File: src/rtl/hazard_stall_unit.sv
// Hazard/stall controller for the KGP-RISC pipeline: load-use stalls with a
// configurable load latency, branch flushes, dmem busy freeze and a stall counter.
module hazard_stall_unit #(
  parameter int REG_AW      = 5,
  parameter int LOAD_LAT    = 1,
  parameter int ZERO_EXEMPT = 1,
  parameter int STORE_FWD   = 1,
  parameter int CNT_W       = 16
) (
  input  logic              clk,
  input  logic              rst_n,
  input  logic              id_ex_readdmem,
  input  logic [REG_AW-1:0] id_ex_rt,
  input  logic [REG_AW-1:0] rs,
  input  logic [REG_AW-1:0] rt,
  input  logic              writedmem,
  input  logic              ex_branch_taken,
  input  logic              dmem_busy,
  output logic              stall,
  output logic              pc_write,
  output logic              if_id_write,
  output logic              if_id_flush,
  output logic              id_ex_flush,
  output logic [CNT_W-1:0]  stall_count
);

  typedef enum logic [0:0] {
    IDLE      = 1'b0,
    LOAD_WAIT = 1'b1
  } state_t;

  // The hazard cycle itself is the first stall, so the wait covers the rest.
  localparam logic [3:0]       WAIT_INIT = 4'(LOAD_LAT - 1);
  localparam logic [CNT_W-1:0] CNT_MAX   = {CNT_W{1'b1}};

  state_t             state_r, state_nxt_s;
  logic [3:0]         wcnt_r, wcnt_nxt_s;
  logic [CNT_W-1:0]   stall_count_r;
  logic               exempt_s, match_rs_s, match_rt_s, hz_s;
  logic               stall_s, pc_write_s, if_id_write_s, if_id_flush_s, id_ex_flush_s;

  assign exempt_s   = (ZERO_EXEMPT != 0) && (id_ex_rt == {REG_AW{1'b0}});
  assign match_rs_s = (id_ex_rt == rs) && !exempt_s;
  // Store data can be forwarded late, so an rt-only match on a store is harmless.
  assign match_rt_s = (id_ex_rt == rt) && !exempt_s && !((STORE_FWD != 0) && writedmem);
  assign hz_s       = id_ex_readdmem && (match_rs_s || match_rt_s);

  // Next-state and pipeline control; priority is reset, busy, branch, then stall.
  always_comb begin
    state_nxt_s   = state_r;
    wcnt_nxt_s    = wcnt_r;
    stall_s       = 1'b0;
    pc_write_s    = 1'b1;
    if_id_write_s = 1'b1;
    if_id_flush_s = 1'b0;
    id_ex_flush_s = 1'b0;
    if (!rst_n) begin
      state_nxt_s = IDLE;
      wcnt_nxt_s  = 4'd0;
    end else if (dmem_busy) begin
      pc_write_s    = 1'b0;
      if_id_write_s = 1'b0;
    end else if (ex_branch_taken) begin
      if_id_flush_s = 1'b1;
      id_ex_flush_s = 1'b1;
      state_nxt_s   = IDLE;
      wcnt_nxt_s    = 4'd0;
    end else begin
      case (state_r)
        IDLE: begin
          if (hz_s) begin
            stall_s       = 1'b1;
            pc_write_s    = 1'b0;
            if_id_write_s = 1'b0;
            if (LOAD_LAT > 1) begin
              state_nxt_s = LOAD_WAIT;
              wcnt_nxt_s  = WAIT_INIT;
            end else begin
              state_nxt_s = IDLE;
            end
          end else begin
            state_nxt_s = IDLE;
          end
        end
        LOAD_WAIT: begin
          stall_s       = 1'b1;
          pc_write_s    = 1'b0;
          if_id_write_s = 1'b0;
          if (wcnt_r == 4'd1) begin
            state_nxt_s = IDLE;
            wcnt_nxt_s  = 4'd0;
          end else begin
            wcnt_nxt_s  = wcnt_r - 4'd1;
          end
        end
        default: begin
          state_nxt_s = IDLE;
          wcnt_nxt_s  = 4'd0;
        end
      endcase
    end
  end

  // State, wait counter and saturating stall counter.
  always_ff @(posedge clk) begin
    if (!rst_n) begin
      state_r       <= IDLE;
      wcnt_r        <= 4'd0;
      stall_count_r <= {CNT_W{1'b0}};
    end else begin
      state_r <= state_nxt_s;
      wcnt_r  <= wcnt_nxt_s;
      if (stall_s && (stall_count_r != CNT_MAX)) begin
        stall_count_r <= stall_count_r + CNT_W'(1'b1);
      end
    end
  end

  assign stall       = stall_s;
  assign pc_write    = pc_write_s;
  assign if_id_write = if_id_write_s;
  assign if_id_flush = if_id_flush_s;
  assign id_ex_flush = id_ex_flush_s;
  assign stall_count = stall_count_r;

endmodule

File: config.mk
export PLATFORM = asap7
export DESIGN_NAME = hazard_stall_unit
export DESIGN_NICKNAME = d
export VERILOG_FILES = /design/src/rtl/hazard_stall_unit.sv
export SDC_FILE = /design/constraint.sdc
export NUM_CORES = 1
export LEC_CHECK = 0
export ABC_AREA = 1
export BUFFER_PORTS_ARGS = -buffer_cell BUFx4_ASAP7_75t_R
export CAP_MARGIN = 20
export CORE_UTILIZATION = 29
export CORNER = TC
export CTS_CLUSTER_SIZE = 30
export DETAILED_ROUTE_END_ITERATION = 8
export GPL_ROUTABILITY_DRIVEN = 1
export GPL_TIMING_DRIVEN = 1
export PLACE_DENSITY = 0.5
export SETUP_SLACK_MARGIN = 10.0
export SLEW_MARGIN = 20
export SYNTH_ARGS = -nofsm -noshare
export SYNTH_HDL_FRONTEND = slang
export SYNTH_SLANG_ARGS = --single-unit
File: constraint.sdc
# times in ps, capacitances in fF
create_clock -name clk -period 360 [get_ports clk]
set_input_delay 72 -clock clk [delete_from_list [all_inputs] [get_ports clk]]
set_output_delay 72 -clock clk [all_outputs]
set_load 5 [all_outputs]
==> impl_metrics.json, run 1 <==
{
  "worst_slack_ps": 38.2,
  "post_synth.cell_area_avg_um2": 0.125,
  "seqPwrFrac_pct": 54.5,
  "fin_total_pwr_uw": 128,
  "placed_area_um2": 28.6,
  "hold_path.class": "input port to register",
  "cp-end-kind": "output port",
  "drt-initial-drc-count": 12,
  "r2r_cells": 8,
  "hold_viol": 0,
  "ios": 42,
  "place_ws_ps": 4.14,
  "synthToLayoutAreaGrowth_pct": 26.4,
  "clk_pin_slew_ps": 37,
  "drc": 0,
  "path_max_fanout": 3,
  "fin_area_um2": 28.9,
  "layout_min_cycle_time_ps": 322,
  "synth_cell_type_count": 24,
  "clk_latency_ps": 48,
  "hold_buffers": 0,
  "die-height_um": 10.9,
  "layout-drive-gt1-share_pct": 37.9,
  "p_comb_share_pct": 19.4,
  "drv_slew": 0,
  "numCtsBuffers": 3,
  "cts_resized": 0,
  "vias_per_cell": 5.32,
  "place.gp.congestion": 0.510,
  "setup_violations": 0,
  "cts_tree": "done",
  "ys_warn_count": 1,
  "p_switching_uw": 34.0,
  "final_util_pct": 38.0,
  "power_density_nw_per_um2": 4450,
  "ys_top_cells_by_area": "DFFHQNx1 (27%), XOR2x2 (13%), AOI21x1 (10%)",
  "row_count": 32,
  "crit_type": "input port to output port",
  "synth_nets": 204,
  "internal-power_uw": 94.3,
  "io_buffers": 41,
  "start_util_pct": 30.0,
  "critical_path.endpoint": "stall",
  "grt_pass1_vias": 1538,
  "postCtsSetupBuffers": 0,
  "grt_overflow_total": 0,
  "cap_violations": 0,
  "globalRouteTotalUtil_pct": 4.51,
  "rsz0062_at_grt": "no",
  "avgRoutedWirePerCell_um": 1.40,
  "synth_largest_area_cell": "DFFHQNx1",
  "reg2reg_slack_ps": 43,
  "die_area_um2": 118,
  "period_share_pct": 89.4,
  "htreeDepth": 1,
  "ant_nets": 0,
  "syn_inst": 183,
  "fmax_ghz": 3.11,
  "diodes": 0,
  "clk_path_buf_depth": 2,
  "worstReg2RegEnd": "stall_count[7]$_SDFFE_PN0P_",
  "syn-cell-area_um2": 22.8,
  "clkSinkCount": 21,
  "fp.coreArea_um2": 76.0,
  "wl_m4_um": 39,
  "top_layer_used": "M5",
  "cp-startpoint": "id_ex_rt[3]",
  "wl_m2_um": 175,
  "ys_seq_area_share_pct": 26.8,
  "wl_um": 402,
  "yosys.area.top_type_share_pct": 26.8,
  "p_leak_uw": 0.0266,
  "nNetsFinal": 246,
  "synth_common_cells": "INVx1 (25), DFFHQNx1 (21), NAND2x1 (21)",
  "m3_length_um": 179,
  "power_frac_clock_pct": 26.1,
  "worstReg2RegStart": "stall_count[0]$_SDFFE_PN0P_",
  "required_ps": 288,
  "grt_max_degree": 19,
  "drt-pass1-iter-count": 2,
  "clock-root-buffer": "BUFx2",
  "vias": 1531,
  "synthArstFlopShare_pct": 0,
  "worstPathArrival_ps": 250,
  "startpoint_type": "input port",
  "peakVddDrop_mv": 1.02,
  "swShare_pct": 26.5,
  "fin_tns_setup_ps": 0,
  "tightest_slew_ps": 88.6,
  "dp_hpwl_um": 323,
  "timing.slew.headroom_pct": 72.3,
  "synth.ff_latch_count": 21,
  "yosys_most_used_dff": "DFFHQNx1",
  "synth_most_common_cell": "INVx1",
  "fin_skew_ps": 3.84,
  "grt_first_pass_wirelength_um": 710,
  "status": "completed",
  "dieWidth_um": 10.9
}
cells by family after synthesis:
kind of cell	synth area share, %
simple gates	28.1
compound gates	22.7
buf+inv	8.36
flops	26.8
xor+xnor	14.0
power groups by stage:
| stage | registers [uW] | clock network, uW | logic (uW) |
|---|---|---|---|
| after floorplan | 73.0 | 0 | 16.1 |
| after global placement | 73.1 | 0 | 25.2 |
| after detailed placement | 73.1 | 0 | 25.2 |
| after CTS | 69.9 | 34.5 | 25.2 |
| after global routing | 69.9 | 36.4 | 26.2 |
| final | 69.9 | 33.5 | 24.9 |
flip-flops by register name, indices dropped and copies added (netlist names):
name,flops
stall_count,16
state_r,1
wcnt_r,4
layer usage:
layer	global-route usage, %	up-vias
M1	-	657
M2	10.2	801
M3	8.20	63
M4	2.44	10
M5	1.28	0
M6	0	0
M7	0	-
worst min-delay path by stage:
stage / start / to / cells after the start
final: ex_branch_taken / wcnt_r[0]$_SDFFE_PN0P_ / 3
after global routing: ex_branch_taken / wcnt_r[0]$_SDFFE_PN0P_ / 3
after CTS: ex_branch_taken / wcnt_r[0]$_SDFFE_PN0P_ / 3
after detailed placement: state_r$_SDFFE_PN0N_ / state_r$_SDFFE_PN0N_ / 1
after global placement: state_r$_SDFFE_PN0N_ / state_r$_SDFFE_PN0N_ / 1
after floorplan: state_r$_SDFFE_PN0N_ / state_r$_SDFFE_PN0N_ / 1
worst max-delay path: stages:
cell,delay (ps)
BUFx4,24
INVx1,13
AND2x2,22
NOR2x1,12
NAND3x1,19
AOI21x1,18
OAI21x1,17
INVx1,17
BUFx4,34
cell usage in the layout, fill, tap and decap left out, drive strengths merged:
cell type   n
AND4        2
NOR3        3
OR3         2
BUF        48
AND3        1
XNOR2       1
XOR2       19
DFFHQN     21
NOR2       18
NAND2      21
NAND3       5
AND5        1
OAI21      19
AOI21      20
AND2        6
INV        29
OA21        2
AO21        5
OR4         1
cell type report:
class	instances	area [um2]
timing repair buffer	44	4.45
fill	393	47.2
inverter	29	1.33
multi-input combinational	126	14.8
tap	64	1.87
sequential	21	6.12
clock buffer	4	0.292
through the flow:
stage	hold slack, ps	std cells
after floorplan	61.3	183
after global placement	64.3	284
after detailed placement	64.7	284
after CTS	53.3	288
after global routing	52.4	288
final	54.4	288
No activity file was read; power rests on OpenSTA's default activity.
==> run 2: changes to the inputs <==
BUFFER_PORTS_ARGS = -buffer_cell BUFx2_ASAP7_75t_R   (was -buffer_cell BUFx4_ASAP7_75t_R)
CORE_UTILIZATION = 55   (was 29)
PLACE_DENSITY = 0.82   (was 0.5)
SLEW_MARGIN = not set   (was 20)
==> run 2 against run 1 <==
- worst setup slack gained 8.7 ps
- die area shrank 40%
- count of clock-buffer cells in the layout is the same
- critical path depth shrank 1
- critical endpoint is now stall_count[12]$_SDFFE_PN0P_
- largest cell class unchanged
- via count grew 2.0%
- fmax grew 2.8%
- global-route usage grew 2.9 points
- sequential share of layout area grew 1.2 points
- critical path type is now register to register
- clock power grew 27%
- core utilization grew 31 points
==> impl_metrics.json, run 2 (same netlist as run 1, synthesis figures left out) <==
{
  "status": "completed",
  "cts_tree": "done",
  "drv_slew": 0,
  "crit_type": "register to register",
  "start_util_pct": 57.7,
  "reg2reg_slack_ps": 47,
  "timing.slew.headroom_pct": 72.5,
  "nFillCells": 207,
  "postCtsSetupBuffers": 0,
  "grt_first_pass_wirelength_um": 684,
  "drc": 0,
  "avgRoutedWirePerCell_um": 1.46,
  "dieWidth_um": 8.45,
  "nNetsFinal": 246,
  "grt_overflow_total": 0,
  "fin_skew_ps": 4.00,
  "worstReg2RegEnd": "stall_count[12]$_SDFFE_PN0P_",
  "cap_violations": 0,
  "layout_min_cycle_time_ps": 313,
  "placed_area_um2": 26.9,
  "clock-root-buffer": "BUFx2",
  "hold_path.class": "input port to register",
  "clk_path_buf_depth": 2,
  "globalRouteTotalUtil_pct": 7.38,
  "place.gp.congestion": 0.536,
  "cp_num_buf_inv": 0,
  "wl_m2_um": 140,
  "clk_pin_slew_ps": 39,
  "path_max_fanout": 15,
  "dp_hpwl_um": 328,
  "wl_m4_um": 35,
  "hold_buffers": 0,
  "layout-drive-gt1-share_pct": 37.9,
  "fin_area_um2": 27.3,
  "vias_per_cell": 5.78,
  "top_layer_used": "M5",
  "slowest_stage": "DFFHQNx1",
  "synthToLayoutAreaGrowth_pct": 19.4,
  "grt_pass1_vias": 1665,
  "tightest_slew_ps": 87.9,
  "clk_latency_ps": 48,
  "hold_viol": 0,
  "cp-startpoint": "stall_count[0]$_SDFFE_PN0P_",
  "dp_cells": 266,
  "cp.depth": 8,
  "critical_path.endpoint": "stall_count[12]$_SDFFE_PN0P_",
  "grt_max_degree": 19,
  "wl_um": 393,
  "final_common_cell": "BUFx2",
  "cts_resized": 0,
  "ios": 42,
  "die_area_um2": 71.3,
  "fp.coreArea_um2": 39.6,
  "startpoint_type": "register",
  "diodes": 0,
  "largest_register_ffs": 16,
  "clkSinkCount": 21,
  "rsz0062_at_grt": "no",
  "ant_nets": 0,
  "htreeDepth": 1,
  "fmax_ghz": 3.19,
  "die-height_um": 8.45,
  "cp-end-kind": "register",
  "setup_violations": 0,
  "final_util_pct": 68.9,
  "drt-pass1-iter-count": 2,
  "p_leak_uw": 0.0239,
  "fin_tns_setup_ps": 0,
  "r2r_cells": 8,
  "worstPathArrival_ps": 347,
  "power_density_nw_per_um2": 4950,
  "instances_no_fill": 270,
  "crit_family": "simple AND/OR/NAND/NOR gates",
  "finalHoldWorstSlack_ps": 51.4,
  "required_ps": 394,
  "peakVddDrop_mv": 1.99,
  "critPathMaxStageDelay_ps": 77,
  "worstReg2RegStart": "stall_count[0]$_SDFFE_PN0P_",
  "io_buffers": 41,
  "drt-initial-drc-count": 28,
  "m3_length_um": 194,
  "most-common-layout-cells": "BUFx2 (44), INVx1 (25), NAND2x1 (21), DFFHQNx1 (21), AOI21x1 (20)",
  "row_count": 23,
  "vias": 1561,
  "cp_cell_sequence": "NOR2x2 -> NAND3x2 -> NOR3x1 -> NAND3x2 -> NOR3x2 -> NOR2x2 -> NAND2x1 -> AOI21x1",
  "period_share_pct": 87.0,
  "numCtsBuffers": 3
}
-- run 2: cell types whose count changed in the layout (fill, tap and decap cells not counted) --
cell    delta
BUFx10     +1
BUFx2     +40
BUFx4     -41
-- run 2: worst min path at each step --
stage,from,end,slack (ps),depth (start not counted)
floorplan,state_r$_SDFFE_PN0N_,state_r$_SDFFE_PN0N_,61,1
global placement,state_r$_SDFFE_PN0N_,state_r$_SDFFE_PN0N_,64,1
detailed placement,state_r$_SDFFE_PN0N_,state_r$_SDFFE_PN0N_,66,1
CTS,ex_branch_taken,wcnt_r[0]$_SDFFE_PN0P_,51,3
global route,ex_branch_taken,wcnt_r[0]$_SDFFE_PN0P_,50,3
finish,ex_branch_taken,wcnt_r[0]$_SDFFE_PN0P_,51,3
-- run 2: final cells by class --
class | count | area [um2] | share of cell area [%]
well taps | 46 | 1.34 | 4.92
inverters | 29 | 1.33 | 4.86
multi-input cells | 126 | 14.8 | 54.3
flip-flops and latches | 21 | 6.12 | 22.4
repair buffers | 44 | 3.25 | 11.9
clock buffers | 4 | 0.423 | 1.55
-- run 2: stage by stage --
stage	total power (uW)	setup slack, ps
after floorplan	89.2	45.3
after global placement	95.2	17.3
after detailed placement	95.6	11.9
after CTS	135	45.9
after global routing	139	31.1
final	135	46.9
-- run 2: where the power goes --
part	switching (uW)	internal [uW]	leakage, uW	total (uW)
sequential	0.445	69.5	0.00461	69.9
combinational	11.6	10.9	0.0187	22.4
clock	22.4	20.3	0.000512	42.6
-- run 2: tightest hold or removal path: stages --
cell and delay (ps):
BUFx2 18, OR3x1 19, AOI21x1 9
-- run 2: metal layers --
metal | global-route usage, % | vias up
M7 | 0 | -
M6 | 0 | 0
M5 | 2.33 | 0
M4 | 3.36 | 22
M3 | 15.6 | 68
M2 | 14.6 | 814
M1 | - | 657
